## config.mk

```make
export PLATFORM = ihp-sg13g2
export DESIGN_NAME = sync_fifo_flags
export DESIGN_NICKNAME = d
export VERILOG_FILES = /design/src/rtl/sync_fifo_pkg.sv /design/src/rtl/fifo_ram.sv /design/src/rtl/sync_fifo_flags.sv
export SDC_FILE = /design/constraint.sdc
export NUM_CORES = 1
export LEC_CHECK = 0
export BUFFER_PORTS_ARGS = -buffer_cell sg13g2_buf_4
export CAP_MARGIN = 20
export CORE_UTILIZATION = 39
export CTS_BUF_LIST = sg13g2_buf_16
export DETAILED_ROUTE_END_ITERATION = 7
export SYNTH_ARGS = -nofsm -noshare
export SYNTH_HDL_FRONTEND = slang
export SYNTH_SLANG_ARGS = --single-unit
```

## constraint.sdc

```tcl
create_clock -name clk -period 1.9 [get_ports clk]
set_input_delay 0.475 -clock clk [delete_from_list [all_inputs] [get_ports clk]]
set_output_delay 0.475 -clock clk [all_outputs]
set_load 0.005 [all_outputs]
```

## src/rtl/sync_fifo_pkg.sv

```systemverilog
// sync_fifo_pkg
//   Shared definitions for the sync_fifo_flags FIFO:
//   - DEF_N / DEF_M   default address / data widths
//   - fifo_status_t   bundle of the status flags driven by the FIFO
//   - ptr_t()         pointer difference reduced modulo 2**bits. Used for
//                     occupancy from the two (N+1)-bit pointers.
package sync_fifo_pkg;

   localparam int DEF_N = 3;
   localparam int DEF_M = 8;

   typedef struct packed {
      logic empty;
      logic full;
      logic almost_empty;
      logic almost_full;
      logic overflow;
      logic underflow;
   } fifo_status_t;

   // (a - b) mod 2**bits. Callers zero-extend to 32 bits and truncate the
   // result back to their own pointer width. bits == 32 gives an all-ones mask.
   function automatic logic [31:0] ptr_t(input logic [31:0] a,
                                         input logic [31:0] b,
                                         input int unsigned bits);
      logic [31:0] mask;
      mask = (32'd1 << bits) - 32'd1;
      return (a - b) & mask;
   endfunction

endpackage

```

## src/rtl/fifo_ram.sv

```systemverilog
// fifo_ram
//   2**N x M storage for sync_fifo_flags. One synchronous write port and one
//   asynchronous read port. The storage has no reset.
//   Ports:
//     clk    clock, rising edge
//     we     write enable
//     waddr  write address (N bits)
//     wd     write data (M bits)
//     raddr  read address (N bits)
//     rd     read data, combinational from raddr
module fifo_ram #(
   parameter int N = 3,
   parameter int M = 8
) (
   input  logic         clk,
   input  logic         we,
   input  logic [N-1:0] waddr,
   input  logic [M-1:0] wd,
   input  logic [N-1:0] raddr,
   output logic [M-1:0] rd
);

   logic [M-1:0] mem [2**N];

   always_ff @(posedge clk) begin
      if (we) mem[waddr] <= wd;
   end

   assign rd = mem[raddr];

endmodule

```

## src/rtl/sync_fifo_flags.sv

```systemverilog
// sync_fifo_flags
//   Single-clock FIFO, 2**N words of M bits. Outputs an occupancy count,
//   programmable almost-full/almost-empty flags, and sticky overflow/underflow
//   error flags.
//   Optional macro SYNC_FIFO_FWFT_EN selects first-word fall-through.
//     Defined:   rd shows the head word combinationally while the FIFO is
//                not empty. When empty, rd holds the last popped word.
//     Undefined: rd is registered and loads the head word on each accepted
//                read.
//   Ports:
//     clk          clock, rising edge
//     reset        asynchronous, active-high reset
//     we / wd      write request / data
//     re           read request (acts as a pop in FWFT mode)
//     err_clr      synchronous clear of overflow/underflow (a set on the same
//                  edge takes priority)
//     rd           read data
//     empty, full, almost_empty (count <= AE_LVL), almost_full (count >= AF_LVL)
//     count        words stored, 0..2**N
//     overflow     sticky: a write was refused
//     underflow    sticky: a read was refused
module sync_fifo_flags
   import sync_fifo_pkg::*;
#(
   parameter int N      = DEF_N,
   parameter int M      = DEF_M,
   parameter int AF_LVL = 2**N - 1,
   parameter int AE_LVL = 1
) (
   input  logic         clk,
   input  logic         reset,
   input  logic         we,
   input  logic [M-1:0] wd,
   input  logic         re,
   input  logic         err_clr,
   output logic [M-1:0] rd,
   output logic         empty,
   output logic         full,
   output logic         almost_empty,
   output logic         almost_full,
   output logic [N:0]   count,
   output logic         overflow,
   output logic         underflow
);

   generate
      if (N < 1 || M < 1 || AF_LVL < 1 || AF_LVL > 2**N ||
          AE_LVL < 0 || AE_LVL > 2**N - 1) begin : g_bad_param
         $error("sync_fifo_flags: illegal parameter set");
      end
   endgenerate

   localparam logic [N:0] AF_V = (N+1)'(AF_LVL);
   localparam logic [N:0] AE_V = (N+1)'(AE_LVL);

   // The pointers carry one extra wrap bit, so full and empty can be told
   // apart while both keep the same memory index.
   logic [N:0]   w_ptr, r_ptr;
   logic [N:0]   cnt;
   logic         wa, ra;
   logic [M-1:0] ram_rd;
   logic [M-1:0] rd_q;
   logic         ovf_q, unf_q;
   fifo_status_t st;

   assign cnt = (N+1)'(ptr_t(32'(w_ptr), 32'(r_ptr), N + 1));

   // Status comes only from registered state. No path from we/re.
   always_comb begin
      st              = '0;
      st.empty        = (w_ptr == r_ptr);
      st.full         = (w_ptr[N-1:0] == r_ptr[N-1:0]) && (w_ptr[N] != r_ptr[N]);
      st.almost_empty = (cnt <= AE_V);
      st.almost_full  = (cnt >= AF_V);
      st.overflow     = ovf_q;
      st.underflow    = unf_q;
   end

   // A write to a full FIFO is accepted when a read frees a slot on the same
   // edge. The read returns the old word, because the RAM write takes effect
   // after the edge.
   assign ra = re && !st.empty;
   assign wa = we && (!st.full || ra);

   always_ff @(posedge clk or posedge reset) begin
      if (reset) begin
         w_ptr <= '0;
         r_ptr <= '0;
      end else begin
         if (wa) w_ptr <= w_ptr + 1'b1;
         if (ra) r_ptr <= r_ptr + 1'b1;
      end
   end

   // Sticky error flags. A set event wins over err_clr on the same edge.
   always_ff @(posedge clk or posedge reset) begin
      if (reset) begin
         ovf_q <= 1'b0;
         unf_q <= 1'b0;
      end else begin
         if (we && !wa)   ovf_q <= 1'b1;
         else if (err_clr) ovf_q <= 1'b0;
         if (re && !ra)   unf_q <= 1'b1;
         else if (err_clr) unf_q <= 1'b0;
      end
   end

   // rd_q holds the word popped by the last accepted read. In standard mode it
   // is the read data. In FWFT mode it is shown only while the FIFO is empty.
   always_ff @(posedge clk or posedge reset) begin
      if (reset)   rd_q <= '0;
      else if (ra) rd_q <= ram_rd;
   end

   fifo_ram #(.N(N), .M(M)) u_ram (
      .clk   (clk),
      .we    (wa),
      .waddr (w_ptr[N-1:0]),
      .wd    (wd),
      .raddr (r_ptr[N-1:0]),
      .rd    (ram_rd)
   );

`ifdef SYNC_FIFO_FWFT_EN
   assign rd = st.empty ? rd_q : ram_rd;
`else
   assign rd = rd_q;
`endif

   assign empty        = st.empty;
   assign full         = st.full;
   assign almost_empty = st.almost_empty;
   assign almost_full  = st.almost_full;
   assign overflow     = st.overflow;
   assign underflow    = st.underflow;
   assign count        = cnt;

endmodule

```

==> results of run 1 <==
[registers in the layout, summed over array words and instances (netlist names)]
name / flops
overflow: 1
w_ptr: 4
rd: 8
r_ptr: 4
underflow: 1
u_ram.mem: 64
[worst max-delay path by stage]
stage | from | to | slack [ns] | cells after the start
3_3_place_gp | we | u_ram.mem[1][2] | 0.26 | 6
5_1_grt | w_ptr[1] | almost_empty | 0.009 | 6
2_1_floorplan | w_ptr[1] | almost_empty | 0.50 | 6
6_report | w_ptr[1] | almost_empty | 0.11 | 6
4_1_cts | r_ptr[0] | almost_empty | 0.01 | 6
3_5_place_dp | r_ptr[0] | u_ram.mem[1][2] | 0.21 | 6
[worst max-delay path, cell delays in order, from the launching register on]
cell             delay, ns
sg13g2_dfrbpq_1       0.28
sg13g2_xnor2_1        0.20
sg13g2_mux2_1         0.22
sg13g2_a21o_1         0.11
sg13g2_o21ai_1        0.08
sg13g2_mux2_1         0.12
sg13g2_buf_4          0.09
[logic make-up after synthesis]
logic type	count (synthesis)	synth area share, %
AO/OA/AOI/OAI	12	1.631
XOR/XNOR	15	3.108
buffers and inverters	20	2.538
flip-flops	82	57.34
multiplexers	98	30.15
other	1	0.1036
AND/OR/NAND/NOR	38	5.128
[per-stage QoR]
stage               instances  setup WS, ns  hold slack (ns)  cell area, um2  utilization (%)
floorplan                 329        0.5031           0.2737            7463                -
global placement          364        0.2551           0.2933            7907            44.79
detailed placement        364        0.2142           0.2839            7907            44.79
CTS                       395       0.01035           0.2928            8754            49.59
global route              398      0.009087           0.3174            8787            49.77
finish                    398        0.1086           0.2964            8787            49.77
[metal layers]
layer	wire [um]	GRT usage, %	part of all wire, %	vias up
Metal5	0	0	0	-
Metal2	6263	14.77	53	1056
Metal1	-	-	-	1241
Metal3	5253	9.369	45	39
Metal4	227	0	1.9	0
[synth_stat cells, drive strengths merged]
master	instances	area share, %
and4	1	0.21
nand2b	5	0.65
or2	1	0.16
nor2	6	0.78
buf	13	2.0
a21oi	2	0.26
nand4	2	0.31
mux4	16	8.7
mux2	82	21
a21o	1	0.18
dfrbpq	82	57
and2	1	0.13
xnor2	11	2.3
nor3	3	0.60
o21ai	8	1.0
xor2	4	0.83
nand2	8	0.83
tiehi	1	0.10
nand3	3	0.39
nor4	2	0.31
nor2b	6	0.78
a22oi	1	0.15
inv	7	0.54
[report_power, final]
group,internal [uW],total [uW],switching (uW)
logic,1630,2570,936
registers,3540,3890,352
clock network,1310,1880,572
total,6490,8350,1860
[layout make-up]
type,count,area (um2)
fillers,961,8867
flip-flops and latches,82,4019
multi-input cells,163,2812
clock buffers,17,771.1
repair buffers,51,606.0
tie cells,64,464.5
clock inverters,14,76.20
inverters,7,38.10
[placed cells by master (no fill, tap or decap), drive strengths merged]
cell    synthesis  layout
a21o            1       1
nor4            2       2
nand4           2       2
a21oi           2       2
nor3            3       3
dfrbpq         82      82
a22oi           1       1
xnor2          11      11
nand3           3       3
nor2            6       6
nor2b           6       6
mux4           16      16
nand2           8       8
inv             7      21
xor2            4       4
mux2           82      82
tiehi           1      64
and4            1       1
buf            13      68
nand2b          5       5
o21ai           8       8
and2            1       1
or2             1       1
[what timing repair did]
action / 4_1_cts / 5_1_grt
resized for setup: 0 / 3
endpoints found under the setup margin: 0 / 5
setup buffers: 0 / 3
==> summary.log, run 1 <==
qor: run_status.run_status finished, violations left
qor: run_status.failed_checks max-fanout violations
qor: worst_setup_path.crit_fanout 8
qor: clock_network.cts_max_path_buffers 2
qor: sta.setup-violations-final 0
qor: placement.gp_congestion 0.4584
qor: sta.fin_skew 0.01140 ns
qor: sta.max_slew_margin 77.07%
qor: placement.portBuffers 30
qor: floorplan.start_util 39.68%
qor: worst_setup_path.cp-end-kind output port
qor: hold_path.min-delay-path-class register to register
qor: clock_network.count_of_hold_fix_buffers_inserted_at_cts 0
qor: routing.first_pass_iters 4
qor: floorplan.design.portCount 31
qor: power_and_ir_drop.p_leak 0.6201 uW
qor: sta.timing_hold_violations_final 0
qor: synthesis.synth_sequential_area_ratio 57.34%
qor: routing.drc 0
qor: placement.place_hpwl 8.309 mm
qor: clock_network.clock_tree.htree_level_count 4
qor: clock_network.cts_made_buffers 17
qor: sta.max_fclk 558.2 MHz
qor: routing.detailroute.via_count 2336
qor: sta.final_max_slew_viol_count 0
qor: worst_setup_path.worstSetupPathType register to output port
qor: clock_network.worstSkewPairLatency 0.22 ns
qor: clock_network.cts.reportedPaths.clkPinSlew 0.02 ns
qor: sta.totalNegativeSetupSlack 0 ns
qor: floorplan.die_y 169.0 um
qor: job.cap_violations 0
qor: worst_setup_path.critical_path_required 1.42 ns
qor: final_layout.area_growth_syn_to_layout 25.43%
qor: sta.rsz_0062_raised_after_global_routing no
qor: routing.antenna_left 0
qor: synthesis.number_of_cells_produced_by_synthesis 266
qor: worst_setup_path.worst-endpoint-arrival 1.32 ns
qor: sta.period_share 94.28%
qor: sta.fanout_violations 1
qor: power_and_ir_drop.worst_ir_drop_vdd 0.007828 V
qor: worst_setup_path.worst_setup_start_kind register
qor: floorplan.design.die.area 28570 um2
qor: hold_path.min_from overflow
qor: hold_path.worst_hold_path.endpoint overflow
qor: worst_setup_path.ff2ff_path_depth 7
qor: final_layout.post_route_cells_drive_above_1_share 16.58%
qor: sta.period_minus_slack 1.791 ns
qor: floorplan.num_tapcells 0
qor: grt.grt_antenna_before_repair 0
qor: synthesis.average_cell_area_after_synthesis 26.34 um2
qor: routing.detail_route.iter0.violations 83
qor: clock_network.cts_tree done
qor: routing.via_per_inst 5.869
qor: grt.first_global_vias 2535
qor: worst_setup_path.worst_r2r_startpoint w_ptr[1]
qor: clock_network.clock_tree.root_cell sg13g2_buf_16
qor: routing.finalWirelength 11.74 mm
qor: floorplan.std_cell_rows 35
qor: power_and_ir_drop.pwr_density_cell 949.8 nW/um2
qor: grt.maximum_number_of_pins_on_one_net_before_global_route_repair 17
qor: final_layout.n_antenna_cell 0
qor: routing.avgRoutedWirePerCell 29.51 um
qor: hold_path.hold_depth 2
qor: floorplan.floorplan.die.width 169.0 um
qor: synthesis.syn-cell-area 7005 um2
qor: synthesis.ys.warnings.count 1
qor: grt.global_route.usage.total 5.886%
qor: synthesis.yosysUniqueCellTypes 29
qor: final_layout.nets 399
qor: floorplan.core-area 17650 um2
qor: worst_setup_path.timing.reg2reg.setup_slack 0.20 ns
qor: grt.grt_first_pass_wirelength 18.27 mm
qor: sta.tightest_slew 0.5750 ns
qor: clock_network.cts.sink_count 82
qor: worst_setup_path.regToRegEndpoint u_ram.mem[3][2]
qor: synthesis.synth.ff_latch_count 82
qor: power_and_ir_drop.design_power_total 8346 uW
qor: grt.grt_overflow 0
(Power assumes the default switching activity.)
==> run 2: changes to the inputs <==
Settings changed: ABC_AREA set to 0.
Clock period 1.9 ns to 1.65 ns, I/O delays scaled along.
==> run 2 against run 1 <==
Effect of this change: the run still ends with max-fanout violations unresolved; clock power is 15% higher; non-clock buffer count grew 14; hold slack improved by 0.0030 ns; die area did not move; final cell count increased by 3.5%; design area rose by 1.5%; sequential share of layout area shrank 0.69 points; wire length shrank 5.9%; via count shrank 0.77%; count of clock-buffer cells in the layout unchanged; critical path type unchanged; largest cell class unchanged.
==> summary.log, run 2 (same netlist as run 1, synthesis figures left out) <==
qor: worst_setup_path.setup.worst_path.start w_ptr[0]
qor: worst_setup_path.worst-endpoint-arrival 1.18 ns [-0.14 ns]
qor: sta.final_max_slew_viol_count 0 [unchanged]
qor: clock_network.cts_tree done
qor: final_layout.largest_register_ffs 64 [unchanged]
qor: final_layout.post_route_cells_drive_above_1_share 17.23% [+0.65 points]
qor: clock_network.cts.sink_count 82 [unchanged]
qor: grt.grt_first_pass_wirelength 17.28 mm [-5.4%]
qor: placement.portBuffers 30 [unchanged]
qor: sta.fin_skew 0.005297 ns [-0.006103 ns]
qor: routing.metal4_length 46 um [-80%]
qor: sta.timing_hold_violations_final 0 [unchanged]
qor: sta.rsz_0062_raised_after_global_routing yes
qor: worst_setup_path.cp_cell_sequence nand2b_2, buf_1, mux2_1, a21o_1, o21ai_1, mux2_1, buf_4
qor: sta.finalWorstSetupSlack 0.06069 ns [-0.04795 ns]
qor: sta.period_minus_slack 1.589 ns
qor: run_status.failed_checks max-fanout violations
qor: clock_network.clock_tree.root_cell sg13g2_buf_16
qor: worst_setup_path.worst_setup_start_kind register
qor: floorplan.num_tapcells 0 [unchanged]
qor: grt.maximum_number_of_pins_on_one_net_before_global_route_repair 17 [unchanged]
qor: routing.antenna_left 0 [unchanged]
qor: worst_setup_path.timing.critical_path.buf_inv 2 [+1]
qor: worst_setup_path.cp-end-kind output port
qor: placement.place_hpwl 7.939 mm [-4.5%]
qor: routing.detail_route.iter0.violations 75 [-9.6%]
qor: final_layout.nets 413 [+3.5%]
qor: grt.grt_antenna_before_repair 0 [unchanged]
qor: final_layout.area_growth_syn_to_layout 27.35%
qor: routing.via_per_inst 5.626 [-4.1%]
qor: floorplan.die_y 169.0 um [unchanged]
qor: final_layout.n_antenna_cell 0 [unchanged]
qor: sta.fanout_violations 1 [unchanged]
qor: worst_setup_path.critical_path.slowest_cell sg13g2_dfrbpq_2
qor: worst_setup_path.critPathMostFrequentCell sg13g2_mux2_1
qor: worst_setup_path.cpLargestDelayFamily multiplexers
qor: worst_setup_path.critPathMaxStageDelay 0.20 ns [-0.08 ns]
qor: final_layout.layout_commonest_cell sg13g2_dfrbpq_1
qor: clock_network.clock_tree.htree_level_count 4 [unchanged]
qor: power_and_ir_drop.p_leak 0.6152 uW [-0.79%]
qor: power_and_ir_drop.design_power_total 9642 uW [+16%]
qor: sta.period_share 96.32%
qor: grt.grt_overflow 0 [unchanged]
qor: clock_network.cts.reportedPaths.clkPinSlew 0.02 ns [about the same]
qor: worst_setup_path.worst_r2r_startpoint w_ptr[1]
qor: floorplan.start_util 39.68% [unchanged]
qor: sta.tightest_slew 0.5320 ns [-0.04304 ns]
qor: sta.totalNegativeSetupSlack 0 ns [unchanged]
qor: power_and_ir_drop.pwr_density_cell 1081 nW/um2 [+14%]
qor: floorplan.floorplan.die.width 169.0 um [unchanged]
qor: sta.max_slew_margin 78.78% [+1.7 points]
qor: placement.dpl_worst_slack 0.09954 ns [-0.1147 ns]
qor: floorplan.core-area 17650 um2 [unchanged]
qor: job.cap_violations 0 [unchanged]
qor: grt.global_route.usage.total 5.559% [-0.33 points]
qor: clock_network.cts_made_buffers 17 [unchanged]
qor: worst_setup_path.crit_fanout 6 [-2]
qor: hold_path.min_from overflow
qor: routing.drt-metal2-wl 5.936 mm [-5.2%]
qor: run_status.run_status finished, violations left
qor: routing.finalWirelength 11.05 mm [-5.9%]
qor: routing.drc 0 [unchanged]
qor: floorplan.design.portCount 31 [unchanged]
qor: routing.detailroute.via_count 2318 [-0.77%]
qor: hold_path.min-delay-path-class register to register
qor: clock_network.cts_max_path_buffers 2 [unchanged]
qor: grt.first_global_vias 2560 [+0.99%]
qor: clock_network.worstSkewPairLatency 0.21 ns [about the same]
qor: floorplan.design.die.area 28570 um2 [unchanged]
qor: sta.max_fclk 629.2 MHz
qor: worst_setup_path.worstSetupPathType register to output port
qor: worst_setup_path.critical_path_required 1.24 ns [-0.18 ns]
qor: placement.gp_congestion 0.4576 [-0.17%]
qor: routing.avgRoutedWirePerCell 26.81 um [-9.1%]
qor: routing.first_pass_iters 4 [unchanged]
qor: final_layout.final_cell_mix sg13g2_dfrbpq_1, sg13g2_mux2_1, sg13g2_tiehi
qor: final_layout.top_register u_ram.mem
qor: routing.highest_layer Metal4
qor: floorplan.std_cell_rows 35 [unchanged]
qor: final_layout.fill_cells 949 [-1.2%]
qor: routing.dr_wl_metal3 5.063 mm [-3.6%]
qor: sta.setup-violations-final 0 [unchanged]
qor: power_and_ir_drop.worst_ir_drop_vdd 0.007830 V [about the same]
run 2: path summary, 6_finish.rpt:
path	cells past startpoint	slack [ns]	to
max	7	0.06	almost_empty
min	2	0.30	overflow
max reg2reg	8	0.13	u_ram.mem[4][1]
min reg2reg	2	0.30	overflow
max in group asynchronous	3	0.80	r_ptr[2]
min in group asynchronous	2	0.56	rd[7]
run 2: layer usage:
metal	up-vias	track usage [%]
Metal5	-	0
Metal4	0	0
Metal3	12	9.515
Metal2	1037	13.07
Metal1	1269	-
run 2: layout make-up:
| type | count | area [um2] | area share [%] |
|---|---|---|---|
| clock buffer | 17 | 771.1 | 8.643 |
| clock inverter | 14 | 76.20 | 0.8542 |
| inverter | 7 | 38.10 | 0.4271 |
| multi-input combinational | 163 | 2818 | 31.58 |
| sequential | 82 | 4019 | 45.05 |
| tie | 64 | 464.5 | 5.206 |
| timing repair buffer | 65 | 734.8 | 8.237 |
run 2: tightest hold or removal path, stage by stage (launching register included):
cell	delay, ns
sg13g2_dfrbpq_1	0.17
sg13g2_nand2_1	0.04
sg13g2_o21ai_1	0.04
run 2: stage by stage:
stage               instance area [um2]  utilization, %  instances  hold slack (ns)
detailed placement                 7971           45.15        373           0.2961
CTS                                8845           50.10        407           0.3042
global route                       8921           50.53        412           0.3221
global placement                   7971           45.15        373           0.2981
floorplan                          7463               -        329           0.2737
finish                             8921           50.53        412           0.2994
run 2: timing repair:
item | 4_1_cts | 5_1_grt
gates resized for setup | 2 | 5
hold buffers | 0 | 0
endpoints found under the setup margin | 1 | 11
hold endpoints to repair | 0 | 0
setup buffers | 3 | 5
pin swaps | 2 | 5
run 2: report_power, final:
group | internal (uW) | switching, uW
Clock | 1510 | 653
Combinational | 1950 | 1100
Sequential | 4080 | 357
==> run 3: changes to the inputs <==
Clock period 1.65 ns to 1.85 ns, I/O delays scaled along.
==> run 3 against run 2 <==
Effect of this change: the flow still finishes with violations (max-fanout violations); clock skew rose by 0.0027 ns; die area did not move; design area fell by 1.2%; combinational power fell by 12%; core utilization fell by 0.60 points; hold slack got worse by 0.0092 ns; clock power fell by 11%.
==> summary.log, run 3 (same netlist as run 1, synthesis figures left out) <==
qor: run_status.run_status finished, violations left
qor: run_status.failed_checks max-fanout violations
qor: sta.final_max_slew_viol_count 0 [unchanged]
qor: clock_network.worstSkewPairLatency 0.21 ns [about the same]
qor: final_layout.layout_commonest_cell sg13g2_dfrbpq_1
qor: routing.drt-metal2-wl 6.105 mm [+2.8%]
qor: routing.finalWirelength 11.45 mm [+3.7%]
qor: routing.dr_wl_metal3 5.236 mm [+3.4%]
qor: worst_setup_path.worst_setup_start_kind register
qor: sta.finalWorstSetupSlack 0.1112 ns [+0.05052 ns]
qor: final_layout.final_util 49.94% [-0.60 points]
qor: clock_network.clock_tree.root_cell sg13g2_buf_16
qor: final_layout.n_antenna_cell 0 [unchanged]
qor: routing.detail_route.iter0.violations 128 [+71%]
qor: final_layout.final_cell_mix sg13g2_dfrbpq_1, sg13g2_mux2_1, sg13g2_tiehi
qor: clock_network.cts_max_path_buffers 2 [unchanged]
qor: worst_setup_path.worstSetupPathType register to output port
qor: grt.maximum_number_of_pins_on_one_net_before_global_route_repair 17 [unchanged]
qor: sta.tightest_slew 0.5836 ns [+0.05161 ns]
qor: sta.totalNegativeSetupSlack 0 ns [unchanged]
qor: routing.first_pass_iters 4 [unchanged]
qor: power_and_ir_drop.p_leak 0.6202 uW [+0.81%]
qor: final_layout.largest_register_ffs 64 [unchanged]
qor: sta.period_minus_slack 1.739 ns
qor: sta.rsz_0062_raised_after_global_routing no
qor: sta.max_slew_margin 76.73% [-2.1 points]
qor: worst_setup_path.cp-end-kind output port
qor: job.cap_violations 0 [unchanged]
qor: sta.period_share 93.99%
qor: grt.first_global_vias 2525 [-1.4%]
qor: power_and_ir_drop.switching_share 22.09% [+0.24 points]
qor: clock_network.cts_made_buffers 17 [unchanged]
qor: clock_network.cts.reportedPaths.clkPinSlew 0.02 ns [about the same]
qor: power_and_ir_drop.design_power_total 8586 uW [-11%]
qor: clock_network.count_of_hold_fix_buffers_inserted_at_cts 0 [unchanged]
qor: grt.grt_antenna_before_repair 0 [unchanged]
qor: power_and_ir_drop.pwr_density_cell 973.9 nW/um2 [-9.9%]
qor: clock_network.clock_tree.htree_level_count 4 [unchanged]
qor: grt.global_route.usage.total 5.747% [+0.19 points]
qor: final_layout.nets 401 [-2.9%]
qor: power_and_ir_drop.power_report.internal_total 6689 uW [-11%]
qor: hold_path.min-delay-path-class register to register
qor: floorplan.core-area 17650 um2 [unchanged]
qor: floorplan.floorplan.die.width 169.0 um [unchanged]
qor: placement.portBuffers 30 [unchanged]
qor: clock_network.cts_tree done
qor: final_layout.area_growth_syn_to_layout 25.85%
qor: worst_setup_path.crit_fanout 8 [+2]
qor: floorplan.std_cell_rows 35 [unchanged]
qor: grt.grt_overflow 0 [unchanged]
qor: floorplan.die_y 169.0 um [unchanged]
qor: worst_setup_path.worst-endpoint-arrival 1.28 ns [+0.10 ns]
qor: sta.fanout_violations 1 [unchanged]
qor: floorplan.design.die.area 28570 um2 [unchanged]
qor: routing.drc 0 [unchanged]
qor: worst_setup_path.critical_path_required 1.39 ns [+0.15 ns]
qor: power_and_ir_drop.power_switching 1896 uW [-10%]
qor: final_layout.post_route_cells_drive_above_1_share 17.75% [+0.52 points]
qor: routing.detailroute.via_count 2296 [-0.95%]
qor: power_and_ir_drop.worst_ir_drop_vdd 0.01768 V [+130%]
qor: floorplan.design.portCount 31 [unchanged]
qor: clock_network.cts.sink_count 82 [unchanged]
qor: sta.timing_hold_violations_final 0 [unchanged]
qor: grt.grt_first_pass_wirelength 17.63 mm [+2.0%]
qor: routing.metal4_length 111 um [+140%]
qor: power_and_ir_drop.clk_network_pwr_share 22.5% [about the same]
qor: placement.place_hpwl 8.050 mm [+1.4%]
qor: sta.max_fclk 575.1 MHz
qor: placement.dpl_worst_slack 0.1639 ns [+0.06434 ns]
qor: final_layout.top_register u_ram.mem
qor: floorplan.start_util 39.68% [unchanged]
qor: worst_setup_path.timing.reg2reg.setup_slack 0.22 ns [+0.09 ns]
qor: sta.holdWs 0.2902 ns [-0.009203 ns]
qor: power_and_ir_drop.logic_pwr_share 31.2% [-0.4 points]
qor: floorplan.num_tapcells 0 [unchanged]
qor: power_and_ir_drop.seq_power_share 46.3% [+0.3 points]
qor: routing.avgRoutedWirePerCell 28.63 um [+6.8%]
qor: sta.setup-violations-final 0 [unchanged]
qor: routing.via_per_inst 5.740 [+2.0%]
qor: sta.fin_skew 0.008042 ns [+0.002745 ns]
qor: placement.gp_congestion 0.4582 [+0.13%]
qor: routing.antenna_left 0 [unchanged]
[run 3: changes by cell type in the layout (fill, tap and decap cells not counted), moves of 2 or more]
cell             delta
sg13g2_buf_1       -14
sg13g2_buf_2        +2
sg13g2_nand2b_1     +2
sg13g2_nand2b_2     -2
[run 3: metrics by stage]
stage	cell area [um2]	std cells
2_1_floorplan	7463	329
3_3_place_gp	7931	365
3_5_place_dp	7931	365
4_1_cts	8780	396
5_1_grt	8816	400
6_report	8816	400
[run 3: final timing paths]
check                          from         endpoint  cells past startpoint
max                        w_ptr[1]     almost_empty                      7
min                        overflow         overflow                      2
max reg2reg                w_ptr[1]  u_ram.mem[2][0]                      7
min reg2reg                overflow         overflow                      2
max in group asynchronous     reset         r_ptr[1]                      3
min in group asynchronous     reset         w_ptr[2]                      2
[run 3: power by group through the flow]
stage               clock network [uW]  registers, uW  logic (uW)
floorplan                            0           3860        1940
global placement                     0           3970        2610
detailed placement                   0           3990        2660
CTS                               1950           3980        2680
global route                      2020           4050        2910
finish                            1930           3980        2680
[run 3: cell type report]
class	instances	area [um2]
Tie cell	64	464.5
Inverter	7	38.10
Clock buffer	17	771.1
Timing Repair Buffer	53	642.3
Multi-Input combinational cell	163	2803
Clock inverter	14	76.20
Fill cell	952	8838
Sequential cell	82	4021
[run 3: metal layers]
metal   share of wire [%]  GRT usage [%]  vias to the layer above
Metal5                  0              0                        -
Metal2                 53          14.04                     1035
Metal4               0.97              0                        0
Metal1                  -              -                     1240
Metal3                 46          9.442                       21
[run 3: what timing repair did]
action	in CTS	in global routing
setup buffers	0	4
setup endpoints to repair	1	2
pin swaps	0	3
gates resized for setup	1	3
[run 3: worst max-delay path: stages (launching register included)]
cell and delay, ns:
sg13g2_dfrbpq_2 0.24, sg13g2_xnor2_1 0.12, sg13g2_buf_2 0.13, sg13g2_mux2_1 0.17, sg13g2_a21o_1 0.11, sg13g2_o21ai_1 0.08, sg13g2_mux2_1 0.12, sg13g2_buf_4 0.09
